This design was run with a modified .lib file in place of the original IHP SG13G2 PDK's. Gate delays, capacitances and power were changed (see the excerpt below), so these are not the results of the original IHP SG13G2. The PDK's .lef, .gds and wire RC files are unchanged.

**config.mk**
```make
export PLATFORM = ihp-sg13g2
export DESIGN_NAME = seq_det_param
export DESIGN_NICKNAME = d
export VERILOG_FILES = /design/src/rtl/seq_det_pkg.sv /design/src/rtl/seq_det_next.sv /design/src/rtl/seq_det_param.sv
export SDC_FILE = /design/constraint.sdc
export NUM_CORES = 1
export LEC_CHECK = 0
export BUFFER_PORTS_ARGS = -buffer_cell sg13g2_buf_2
export CELL_PAD_IN_SITES_DETAIL_PLACEMENT = 1
export CELL_PAD_IN_SITES_GLOBAL_PLACEMENT = 2
export CORE_AREA = 20 20 83 86
export DETAILED_ROUTE_END_ITERATION = 8
export DIE_AREA = 0 0 103 106
export LIB_FILES = /design/modified/sg13g2_stdcell_typ_1p20V_25C.lib
export PLACE_DENSITY = 0.48
export REMOVE_ABC_BUFFERS = 1
export SLEW_MARGIN = 10
export SYNTH_ARGS = -nofsm -noshare
export SYNTH_HDL_FRONTEND = slang
export SYNTH_SLANG_ARGS = --single-unit
export TNS_END_PERCENT = 10
```
**constraint.sdc**
```tcl
create_clock -name clk -period 1 [get_ports clk]
set_clock_uncertainty 0.05 [all_clocks]
set_input_delay 0.2 -clock clk [delete_from_list [all_inputs] [get_ports clk]]
set_output_delay 0.2 -clock clk [all_outputs]
set_load 0.1 [all_outputs]
```
**src/rtl/seq_det_pkg.sv**
```systemverilog
// rtl/seq_det_pkg.sv - shared constants and elaboration-time helpers for seq_det_param
package seq_det_pkg;

  localparam int MAX_W = 16;

  localparam logic [3:0] PAT_1010 = 4'b1010;
  localparam logic [3:0] PAT_1011 = 4'b1011;
  localparam logic [3:0] PAT_0110 = 4'b0110;

  function automatic int state_w(input int width);
    return (width > 2) ? $clog2(width) : 1;
  endfunction

  // Longest prefix of pattern (first bit at [width-1]) that is a suffix of the
  // clen-bit candidate (most recent bit at cand[0]).
  function automatic int match_len(input logic [15:0] pattern, input int width,
                                   input logic [15:0] cand, input int clen);
    int   best;
    logic ok;
    best = 0;
    for (int k = 1; k <= MAX_W; k++) begin
      if (k <= clen && k <= width) begin
        ok = 1'b1;
        for (int i = 0; i < MAX_W; i++) begin
          if (i < k && pattern[4'(width - 1 - i)] != cand[4'(k - 1 - i)]) ok = 1'b0;
        end
        if (ok) best = k;
      end
    end
    return best;
  endfunction

  // Longest proper prefix of pattern that is also its suffix.
  function automatic int fail_len(input logic [15:0] pattern, input int width);
    return match_len(pattern, width, pattern, width - 1);
  endfunction

endpackage

```
**src/rtl/seq_det_next.sv**
```systemverilog
// rtl/seq_det_next.sv - combinational next-state and match function of the detector
module seq_det_next
  import seq_det_pkg::*;
#(
  parameter int               PAT_W   = 4,
  parameter logic [PAT_W-1:0] PATTERN = PAT_1010,
  parameter bit               OVERLAP = 1'b1,
  localparam int              SW      = state_w(PAT_W)
) (
  input  logic [SW-1:0] state,
  input  logic          x,
  output logic [SW-1:0] next_state,
  output logic          hit
);

  localparam logic [15:0] PAT16    = 16'(PATTERN);
  localparam int          FAIL_LEN = fail_len(PAT16, PAT_W);

  logic [15:0] cand;

  always_comb begin
    cand       = ((PAT16 >> (PAT_W - int'(state))) << 1) | 16'(x);
    hit        = 1'b0;
    next_state = '0;
    // The prefix is already matched, so a full match only needs the last bit.
    if (int'(state) == PAT_W - 1 && x == PATTERN[0]) begin
      hit        = 1'b1;
      next_state = OVERLAP ? SW'(FAIL_LEN) : '0;
    end else begin
      next_state = SW'(match_len(PAT16, PAT_W, cand, int'(state) + 1));
    end
  end

endmodule

```
**src/rtl/seq_det_param.sv**
```systemverilog
// rtl/seq_det_param.sv - parameterised serial pattern detector; SEQ_DET_CNT_EN adds a match counter
module seq_det_param
  import seq_det_pkg::*;
#(
  parameter int               PAT_W   = 4,
  parameter logic [PAT_W-1:0] PATTERN = PAT_1010,
  parameter bit               OVERLAP = 1'b1,
  parameter int               CNT_W   = 8
) (
  input  logic                     clk,
  input  logic                     rst,
  input  logic                     x,
  input  logic                     en,
  output logic                     z,
  output logic [CNT_W-1:0]         match_cnt,
  output logic [state_w(PAT_W)-1:0] prefix_len
);

  localparam int SW = state_w(PAT_W);

  logic [SW-1:0] state;
  logic [SW-1:0] next_state;
  logic          hit;

  seq_det_next #(
    .PAT_W  (PAT_W),
    .PATTERN(PATTERN),
    .OVERLAP(OVERLAP)
  ) u_next (
    .state     (state),
    .x         (x),
    .next_state(next_state),
    .hit       (hit)
  );

  always_ff @(posedge clk) begin
    if (rst) begin
      state <= '0;
      z     <= 1'b0;
    end else if (en) begin
      state <= next_state;
      z     <= hit;
    end else begin
      z     <= 1'b0;
    end
  end

  assign prefix_len = state;

`ifdef SEQ_DET_CNT_EN
  logic [CNT_W-1:0] cnt;

  always_ff @(posedge clk) begin
    if (rst) begin
      cnt <= '0;
    end else if (en && hit && cnt != {CNT_W{1'b1}}) begin
      cnt <= cnt + 1'b1;
    end
  end

  assign match_cnt = cnt;
`else
  assign match_cnt = '0;
`endif

endmodule

```
**ihp-sg13g2_excerpts/config.mk**
```make
# From ihp-sg13g2/config.mk (excerpt)
# The design's config.mk overrides what is set with ?=.
export DONT_USE_CELLS += \
sg13g2_lgcp_1 \
sg13g2_sighold \
sg13g2_slgcp_1 \
sg13g2_dfrbp_2
export IO_PLACER_V ?= Metal2
export IO_PLACER_H ?= Metal3
export CORE_MARGIN ?= 17.5
export PLACE_DENSITY ?= 0.65
export MIN_ROUTING_LAYER    ?= Metal2
export MAX_ROUTING_LAYER    ?= Metal5
```
**ihp-sg13g2_excerpts/tech.lef**
```lef
# From ihp-sg13g2/lef/sg13g2_tech.lef (excerpt)
LAYER Metal2
  TYPE ROUTING ;
  DIRECTION VERTICAL ;
  PITCH 0.48 ;
  WIDTH 0.20 ;
END Metal2
LAYER Metal3
  TYPE ROUTING ;
  DIRECTION HORIZONTAL ;
  PITCH 0.42 ;
  WIDTH 0.20 ;
END Metal3
LAYER Metal4
  TYPE ROUTING ;
  DIRECTION VERTICAL ;
  PITCH 0.48 ;
  WIDTH 0.20 ;
END Metal4
LAYER Metal5
  TYPE ROUTING ;
  DIRECTION HORIZONTAL ;
  PITCH 0.42 ;
  WIDTH 0.20 ;
END Metal5
# From ihp-sg13g2/lef/sg13g2_stdcell.lef (excerpt)
SITE CoreSite
  CLASS CORE ;
  SIZE 0.48 BY 3.78 ;
END CoreSite
```
**ihp-sg13g2_excerpts/setRC.tcl**
```tcl
# From ihp-sg13g2/setRC.tcl (excerpt)
# kohm/um and pF/um, for estimates until the routed wires are extracted.
set_layer_rc -layer Metal2 -resistance 2.53519E-03 -capacitance 1.69121E-04
set_layer_rc -layer Metal3 -resistance 1.54329E-03 -capacitance 1.82832E-04
set_layer_rc -layer Metal4 -resistance 6.31424E-04 -capacitance 1.66454E-04
set_layer_rc -layer Metal5 -resistance 6.84051E-04 -capacitance 8.57431E-05
set_wire_rc -signal -resistance 2.07259E-03 -capacitance 1.73072E-04
set_wire_rc -clock -resistance 2.48603E-03 -capacitance 1.44812E-04
```
**ihp-sg13g2_excerpts/modified/cells.lib**
```liberty
/* Modified .lib (not the original IHP SG13G2 values) */
/* Excerpt of the modified library that the flow read. It holds, for a selection of cell families,
   the type with the most total area after synthesis of run 1. It also covers part of the worst
   setup path after synthesis of run 1. Delay tables are given for some arcs of that path, cut to
   the rows and columns near its slews and loads. Further tables are examples, with their first few
   index points only. Everything else is left out. */
/* /design/modified/sg13g2_stdcell_typ_1p20V_25C.lib (modified) */
library (sg13g2_stdcell_typ_1p20V_25C) {
  delay_model : table_lookup;
  capacitive_load_unit (1,pf);
  leakage_power_unit : "1pW";
  time_unit : "1ns";
  voltage_unit : "1V";
  nom_voltage : 1.2;
  power_lut_template (POWER_7x7ds1) {
    variable_1 : input_transition_time;
    variable_2 : total_output_net_capacitance;
  }
  lu_table_template (TIMING_DELAY_7x7ds1) {
    variable_1 : input_net_transition;
    variable_2 : total_output_net_capacitance;
  }
  power_lut_template (passive_POWER_7x1ds1) {
    variable_1 : input_transition_time;
  }
  cell (sg13g2_a21oi_1) {
    area : 9.072;
    cell_leakage_power : 122.49;
    pin (Y) {
      direction : "output";
      function : "!((A1*A2)+B1)";
      max_capacitance : 0.3;
      timing () {
        related_pin : "A1";
        timing_sense : negative_unate;
        timing_type : combinational;
        cell_rise (TIMING_DELAY_7x7ds1) {
          index_1 ("0.0186, 0.0966, 0.174");
          index_2 ("0.001, 0.0234, 0.039");
          values ( \
            "0.0820928, 0.31273, 0.470288", \
            "0.127134, 0.369533, 0.527833", \
            "0.151789, 0.417291, 0.577605" \
          );
        }
      }
      internal_power () {
        related_pin : "B1";
        rise_power (POWER_7x7ds1) {
          index_1 ("0.0186, 0.0966, 0.174");
          index_2 ("0.001, 0.0234, 0.039");
          values ( \
            "0.00194021, 0.00232732, 0.00229161", \
            "0.00188878, 0.00211201, 0.00215356", \
            "0.00202201, 0.00204578, 0.00209726" \
          );
        }
      }
    }
    pin (A1) {
      direction : "input";
      capacitance : 0.00298378;
    }
    pin (A2) {
      direction : "input";
      capacitance : 0.003019;
    }
    pin (B1) {
      direction : "input";
      capacitance : 0.00284951;
    }
  }
  cell (sg13g2_buf_1) {
    area : 7.2576;
    cell_leakage_power : 144.515;
    pin (X) {
      direction : "output";
      function : "A";
      max_capacitance : 0.3;
      timing () {
        related_pin : "A";
        timing_sense : positive_unate;
        timing_type : combinational;
        cell_rise (TIMING_DELAY_7x7ds1) {
          index_1 ("0.0186, 0.0966");
          index_2 ("0.001, 0.0234");
          values ( \
            "0.0805155, 0.18681", \
            "0.134418, 0.241749" \
          );
        }
      }
      internal_power () {
        related_pin : "A";
        rise_power (POWER_7x7ds1) {
          index_1 ("0.0186, 0.0966, 0.174");
          index_2 ("0.001, 0.0234, 0.039");
          values ( \
            "0.00394295, 0.00422585, 0.00421858", \
            "0.0037557, 0.00398759, 0.00404058", \
            "0.00378192, 0.00395202, 0.00395797" \
          );
        }
      }
    }
    pin (A) {
      direction : "input";
      capacitance : 0.00244446;
    }
  }
  cell (sg13g2_dfrbpq_1) {
    area : 48.9888;
    cell_leakage_power : 781.089;
    pin (Q) {
      direction : "output";
      function : "IQ";
      max_capacitance : 0.3;
      timing () {
        related_pin : "CLK";
        timing_sense : non_unate;
        timing_type : rising_edge;
        cell_rise (TIMING_DELAY_7x7ds1) {
          index_1 ("0.0186, 0.0966");
          index_2 ("0.108, 0.18");
          values ( \
            "0.730054, 1.04874", \
            "0.790827, 1.10971" \
          );
        }
      }
    }
    pin (CLK) {
      direction : "input";
      capacitance : 0.00243732;
      internal_power () {
        rise_power (passive_POWER_7x1ds1) {
          index_1 ("0.0186, 0.0966, 0.174");
          values ( \
            "0.0108259, 0.0104473, 0.0104732" \
          );
        }
      }
    }
    pin (D) {
      direction : "input";
      capacitance : 0.00124927;
    }
    pin (RESET_B) {
      direction : "input";
      capacitance : 0.00447626;
    }
    ff (IQ,IQN) {
      clear : "RESET_B'";
      clocked_on : "CLK";
      next_state : "D";
    }
  }
  cell (sg13g2_inv_1) {
    area : 5.4432;
    cell_leakage_power : 77.4939;
    pin (Y) {
      direction : "output";
      function : "!(A)";
      max_capacitance : 0.3;
      timing () {
        related_pin : "A";
        timing_sense : negative_unate;
        timing_type : combinational;
        cell_rise (TIMING_DELAY_7x7ds1) {
          index_1 ("0.0186, 0.0966, 0.174");
          index_2 ("0.001, 0.0234");
          values ( \
            "0.0215929, 0.0891417", \
            "0.0418251, 0.133748", \
            "0.0519323, 0.169082" \
          );
        }
      }
    }
    pin (A) {
      direction : "input";
      capacitance : 0.00272408;
    }
  }
  cell (sg13g2_nand2_1) {
    area : 7.2576;
    cell_leakage_power : 155.992;
    pin (Y) {
      direction : "output";
      function : "!(A*B)";
      max_capacitance : 0.3;
    }
    pin (A) {
      direction : "input";
      capacitance : 0.0023376;
    }
    pin (B) {
      direction : "input";
      capacitance : 0.00241228;
    }
  }
  cell (sg13g2_nand3b_1) {
    area : 12.7008;
    pin (Y) {
      direction : "output";
      function : "!(!A_N*B*C)";
      max_capacitance : 0.3;
      timing () {
        related_pin : "C";
        timing_sense : negative_unate;
        timing_type : combinational;
        cell_fall (TIMING_DELAY_7x7ds1) {
          index_1 ("0.3294, 0.6408, 1.263, 2.5074");
          index_2 ("0.001, 0.0234");
          values ( \
            "0.204161, 0.485536", \
            "0.254358, 0.607098", \
            "0.316412, 0.795993", \
            "0.411645, 1.06544" \
          );
        }
      }
    }
    pin (A_N) {
      direction : "input";
      capacitance : 0.00180027;
    }
    pin (B) {
      direction : "input";
      capacitance : 0.0024082;
    }
    pin (C) {
      direction : "input";
      capacitance : 0.00242177;
    }
  }
  cell (sg13g2_nor2b_2) {
    area : 12.7008;
    cell_leakage_power : 464.346;
    pin (Y) {
      direction : "output";
      function : "!(A+!B_N)";
      max_capacitance : 0.6;
    }
    pin (A) {
      direction : "input";
      capacitance : 0.00657911;
    }
    pin (B_N) {
      direction : "input";
      capacitance : 0.00310935;
    }
  }
  cell (sg13g2_nor3_1) {
    area : 9.072;
    pin (Y) {
      direction : "output";
      function : "!(A+B+C)";
      max_capacitance : 0.3;
      timing () {
        related_pin : "C";
        timing_sense : negative_unate;
        timing_type : combinational;
        cell_rise (TIMING_DELAY_7x7ds1) {
          index_1 ("0.174, 0.3294");
          index_2 ("0.001, 0.0234");
          values ( \
            "0.165804, 0.542913", \
            "0.20542, 0.645793" \
          );
        }
      }
    }
    pin (A) {
      direction : "input";
      capacitance : 0.00349274;
    }
    pin (B) {
      direction : "input";
      capacitance : 0.00350582;
    }
    pin (C) {
      direction : "input";
      capacitance : 0.00336256;
    }
  }
  cell (sg13g2_o21ai_1) {
    area : 9.072;
    cell_leakage_power : 191.226;
    pin (Y) {
      direction : "output";
      function : "!((A1+A2)*B1)";
      max_capacitance : 0.3;
      timing () {
        related_pin : "A1";
        timing_sense : negative_unate;
        timing_type : combinational;
        cell_rise (TIMING_DELAY_7x7ds1) {
          index_1 ("0.0186, 0.0966, 0.174");
          index_2 ("0.001, 0.0234, 0.039");
          values ( \
            "0.0922413, 0.308605, 0.456758", \
            "0.131581, 0.353324, 0.501867", \
            "0.15716, 0.391596, 0.540683" \
          );
        }
      }
    }
    pin (A1) {
      direction : "input";
      capacitance : 0.00364127;
    }
    pin (A2) {
      direction : "input";
      capacitance : 0.00360785;
    }
    pin (B1) {
      direction : "input";
      capacitance : 0.0034664;
    }
  }
  cell (sg13g2_tiehi) {
    area : 7.2576;
    cell_leakage_power : 82.4539;
    pin (L_HI) {
      direction : "output";
      function : "1";
    }
  }
}
```
# results with the modified .lib
# --- Cells and area after synthesis of run 1, for the excerpt's cell types ---
synth_cells_by_type:
  columns: ["lib_cell", "n", "area_um2"]
  rows:
  - ["dfrbpq_1", 3, 147.0]
  - ["buf_1", 8, 58.1]
  - ["a21oi_1", 2, 18.1]
  - ["nand2_1", 2, 14.5]
  - ["nand3b_1", 1, 12.7]
  - ["nor2b_2", 1, 12.7]
  - ["inv_1", 2, 10.9]
  - ["nor3_1", 1, 9.1]
  - ["o21ai_1", 1, 9.1]
  - ["tiehi", 1, 7.3]
  - ["other types (1)", 1, 7.3]
  - ["total", 23, 306.6]

# --- Cell delays on the worst setup path before layout of run 1 ---
# Ideal clock, no wire load.
synth_path_start:
  kind: "register -> register"
  launch_clock_arrival_ns: 0.0000
synth_arcs:
  columns: ["lib_cell", "arc", "edge_in_out", "in_slew_ns", "fanout", "output_load_pF", "arc_delay_ns", "out_arrival_ns"]
  rows:
  - ["dfrbpq_1", "CLK -> Q", "rise -> rise", 0.0000, 4, 0.1116, 0.7317, 0.7317]
  - ["nand3b_1", "C -> Y", "rise -> fall", 0.7311, 2, 0.0063, 0.3509, 1.0826]
  - ["nor3_1", "C -> Y", "fall -> rise", 0.2416, 1, 0.0012, 0.1874, 1.2700]
synth_path_end:
  arrival_time_ns: 1.2700
  t_required_ns: 0.6931
  path_slack_ns: -0.5769

# results with the modified .lib
==> metrics, run 1 <==
CP Data Required Time ~0.75 ns; Metal3 wire length 529 um; DRT Metal2 WL 216 um; initial antenna violation count 0; Final Util 13.56%; Post-DP Area 411.9 um^2; CP startpoint kind flop; xor/xnor cell area share of the yosys netlist 0%; Yosys top cell by area dfrbpq_1; Pre-Repair DR Iteration Count 2; Placer Congestion between 0.5 and 0.6; Setup crit end prefix_len[0]; root buffer cell buf_2; Tap Count 0; hold path start rst; die area 10,920 um^2; Avg Cell Area, Syn ~13 um^2; post-synthesis compound-gate area fraction roughly 8.9%; Via Count 132; htree depth 1; RR Endpoint prefix_len[1]; Area growth syn-to-layout 66.86%; synthesized cell area approximately 300 um^2; antenna cell count 0; max_cap viols 0; Metal4 wire length 0 um; final hold vios 0; vias per cell 3.667; max-fanout violation count 0; status finished with violations; setup ws final -0.1042 ns; CTS buffer count 3; final net count 41; combinational family with the most area after synthesis buffers and inverters; R2R Setup Slk -0.10 ns; # DRC 0; crit-path max cell delay 0.33 ns; CTS tree built; Starting Density under 10%; clock tree buffer depth 2; Worst-Skew Late Latency 0.23 ns; placed instance count 31; number of global-route vias before repair roughly 180; share of cells above drive strength 1 41.67%; worst r2r src prefix_len[0]; leading cell type in the layout, fill and taps excluded tielo; IO buf count 6; fmax just over 0.9 GHz; routed wire length 745 um; leakage power 289.0 nW; Slew @ Worst Pin 0.1975 ns; Initial DRC Count 6; Critical Path, Cell by Cell buf_8 -> buf_16; max-slew violations 0; fin crit share 110.4%; unrepaired setup endpoints after global routing true; Hold Path Class input pin to flop; Simple-Gate Fraction of Synth Area 15.98%; Setup crit start prefix_len[0]; chip width 103 um; commonest cells after routing, fill and taps aside tielo (8), buf_2 (6), buf_8 (3), dfrbpq_2 (3), tiehi (3); Cells after Synth 23; nature of the critical path endpoint primary output; clock period minus worst slack roughly 1.1 ns; Die Ht 106 um; Worst-path clk slew 0.04 ns; GR Overflow Total 0; Finished Cell Area 511.7 um^2; Netlist cell types 11; sequential fraction of the synthesis area 47.93%; first-pass GRT wire length 1123 um; Crit Path Class flop to primary output; GRT Util Overall under 10%; Max FO, Critical Path 3; # IOs 15; Worst VDD drop 0.4565 mV; Cell Rows 16; Reg2Reg Depth 4; count of warnings emitted by yosys 1; Detail Route Antenna Nets 0; mean routed wirelength per cell between 20 and 25 um; Core Area 3774 um^2; Final setup viols 5; register bit total from synthesis 3; Max-slew headroom 92.12%; mux contribution to synthesized area 0%; violations in the final reports negative setup slack; Pwr Density 665.1 nW/um^2; clock sinks 3; Slowest cell on crit path dfrbpq_2; top-area cell type share of the netlist area 47.93%; fin cells 36; synth top area cells dfrbpq_1 (48%), buf_1 (19%), a21oi_1 (5.9%); arrival time worst endpoint 0.85 ns; pin count of the biggest net entering global routing 4
cell usage after synthesis (all sizes together):
master	count
tiehi	1
a21oi	2
o21ai	1
buf	8
dfrbpq	3
tielo	1
nor2b	1
nor3	1
inv	2
nand2	2
nand3b	1
critical path, delay by kind of cell (launching register included):
family,cells,cell delay [ns]
buffers and inverters,2,0.29
flip-flops,1,0.33
sequential cells by signal (all words and copies together), names as in the netlist:
signal,flops
prefix_len,2
z,1
per-stage QoR:
stage                     worst slack (ns)  hold WS [ns]  setup TNS [ns]  power (mW)
final                              -0.1042        0.1682         -0.2415      0.3403
after global routing               -0.1706        0.1587         -0.6605      0.3579
after CTS                          -0.1257        0.1502         -0.3409      0.3421
after detailed placement          -0.08505        0.3995         -0.1261      0.2526
after global placement            -0.08749        0.4017         -0.1389      0.2523
after floorplan                    -0.5769        0.2394          -1.514      0.2390
power by group:
group / internal (mW) / total, mW / switching (mW)
clock network: 0.0477 / 0.0828 / 0.0348
logic: 0.0142 / 0.0924 / 0.0782
registers: 0.163 / 0.165 / 0.00195
total: 0.225 / 0.340 / 0.115
how the worst min path moves through the flow:
stage                    endpoint  cells past startpoint
floorplan           prefix_len[0]                      1
global placement    prefix_len[0]                      2
detailed placement  prefix_len[1]                      2
CTS                 prefix_len[1]                      2
global route        prefix_len[1]                      2
finish              prefix_len[1]                      2
logic make-up after synthesis:
kind of cell | after synthesis
compound gates | 3
other cells | 2
simple gates | 5
buf+inv | 10
flops | 3
layout make-up:
class                      instances  area (um^2)
fill                             297         3262
sequential                         3        152.4
multi-input combinational          8        83.46
inverter                           2        10.89
clock buffer                       4        34.47
tie                               11        79.83
timing repair buffer               8        150.6
routing by layer:
metal | vias to the layer above | GRT usage [%] | share of wire (%)
Metal5 | - | 0 | 0
Metal4 | 0 | 0 | 0
Metal3 | 0 | 2.633 | 71
Metal2 | 53 | 1.701 | 29
Metal1 | 79 | - | -
repair_timing:
item                       CTS  global route
setup buffers                1             0
pin swaps                    1             0
gates resized for setup      8             2
setup endpoints to repair    5             6
hold buffers                 0             0
(Power assumes the default switching activity.)
==> inputs of run 2 (changes only) <==
--- a/config.mk
+++ b/config.mk
@@ -6,7 +6,7 @@
 export NUM_CORES = 1
 export LEC_CHECK = 0
 export BUFFER_PORTS_ARGS = -buffer_cell sg13g2_buf_2
-export CELL_PAD_IN_SITES_DETAIL_PLACEMENT = 1
+export CELL_PAD_IN_SITES_DETAIL_PLACEMENT = 2
 export CELL_PAD_IN_SITES_GLOBAL_PLACEMENT = 2
 export CORE_AREA = 20 20 83 86
 export DETAILED_ROUTE_END_ITERATION = 8
# results with the modified .lib
==> metrics, run 2 (same netlist as run 1, synthesis figures left out) <==
status finished with violations; violations in the final reports negative setup slack; Max-slew headroom 92.42%; Hold Path Class input pin to flop; routed wire length 801 um; Max FO, Critical Path 4; leading cell type in the layout, fill and taps excluded tielo; CTS tree built; fin crit share 113.8%; clock period minus worst slack 1.138 ns; CTS buffer count 3; Core Area about 3800 um^2; nature of the critical path endpoint primary output; arrival time worst endpoint 0.89 ns; chip width 103 um; Die Ht approximately 110 um; first-pass GRT wire length 1224 um; antenna cell count 0; mean routed wirelength per cell around 22 um; Final Util 13.51%; final net count 41; IO buf count 6; Starting Density 8.125%; Post-DP Area around 410 um^2; share of cells above drive strength 1 38.89%; CP startpoint kind flop; Tap Count 0; Slew @ Worst Pin 0.1900 ns; Detail Route Antenna Nets 0; commonest cells after routing, fill and taps aside tielo (8), buf_2 (6), buf_8 (3), tiehi (3); CP Data Required Time 0.75 ns; max-slew violations 0; GR Overflow Total 0; # fillers approximately 290; worst hold margin 0.1548 ns; Initial DRC Count 5; root buffer cell buf_2; fmax around 0.88 GHz; Worst-path clk slew 0.05 ns; pin count of the biggest net entering global routing 5; Cell Rows 16; leakage power 290.5 nW; setup ws final -0.1383 ns; Pre-Repair DR Iteration Count 2; htree depth 1; GRT Util Overall under 10%; Area growth syn-to-layout 66.27%; unrepaired setup endpoints after global routing true; Worst-Skew Late Latency 0.24 ns; Finished Cell Area 509.8 um^2; CTS Hold Bufs 0; max_cap viols 0; vias per cell 3.722; Pwr Density 674.8 nW/um^2; number of global-route vias before repair 184; clock sinks 3; die area 10,920 um^2; clock tree buffer depth 2; Final setup viols 5; Placer Congestion a little over 0.5; max FFs per register 2; initial antenna violation count 0; # DRC 0; final hold vios 0; # IOs 15; max-fanout violation count 0; Via Count 134; Worst VDD drop approximately 0.47 mV; Crit Path Class flop to primary output
-- run 2: through the flow --
stage | setup slack [ns] | cells | power [mW] | setup TNS, ns
global route | -0.2049 | 36 | 0.3593 | -0.6839
floorplan | -0.5769 | 24 | 0.2390 | -1.514
CTS | -0.1603 | 36 | 0.3458 | -0.4247
detailed placement | -0.08970 | 31 | 0.2529 | -0.1759
finish | -0.1383 | 36 | 0.3440 | -0.2998
global placement | -0.08749 | 31 | 0.2523 | -0.1389
-- run 2: layout make-up --
| type | instances | area [um^2] | share of cell area [%] |
|---|---|---|---|
| timing repair buffer | 8 | 150.6 | 29.54 |
| multi-input combinational | 8 | 83.46 | 16.37 |
| clock buffer | 4 | 34.47 | 6.762 |
| sequential | 3 | 150.6 | 29.54 |
| tie | 11 | 79.83 | 15.66 |
| inverter | 2 | 10.89 | 2.135 |
-- run 2: path summary, 6_finish.rpt --
kind | start | end | slack [ns] | depth (start not counted)
worst min-delay path | rst | prefix_len[0] | 0.15 | 2
worst min register to register | prefix_len[1] | z | 0.45 | 2
worst max-delay path | prefix_len[0] | prefix_len[0] | -0.14 | 2
worst max register to register | prefix_len[0] | prefix_len[1] | -0.11 | 4
-- run 2: timing repair --
| action | CTS | global route |
|---|---|---|
| gates resized for setup | 8 | 1 |
| pin swaps | 2 | 0 |
| hold endpoints to repair | 0 | 0 |
| setup buffers | 1 | 0 |
| setup endpoints to repair | 5 | 5 |
-- run 2: report_power, final --
group	internal, mW	switching [mW]
Clock	0.0478	0.0386
Combinational	0.0142	0.0782
Sequential	0.163	0.00223
-- run 2: per-layer routing --
metal | global-route usage [%] | routed length, um | up-vias
Metal2 | 2.115 | 252 | 55
Metal1 | - | - | 79
Metal4 | 0 | 0 | 0
Metal5 | 0 | 0 | -
Metal3 | 2.732 | 548 | 0
-- run 2: worst max-delay path, cell delays in order (launching register included) --
cell and delay, ns:
dfrbpq_2 0.35, buf_8 0.16, buf_16 0.14
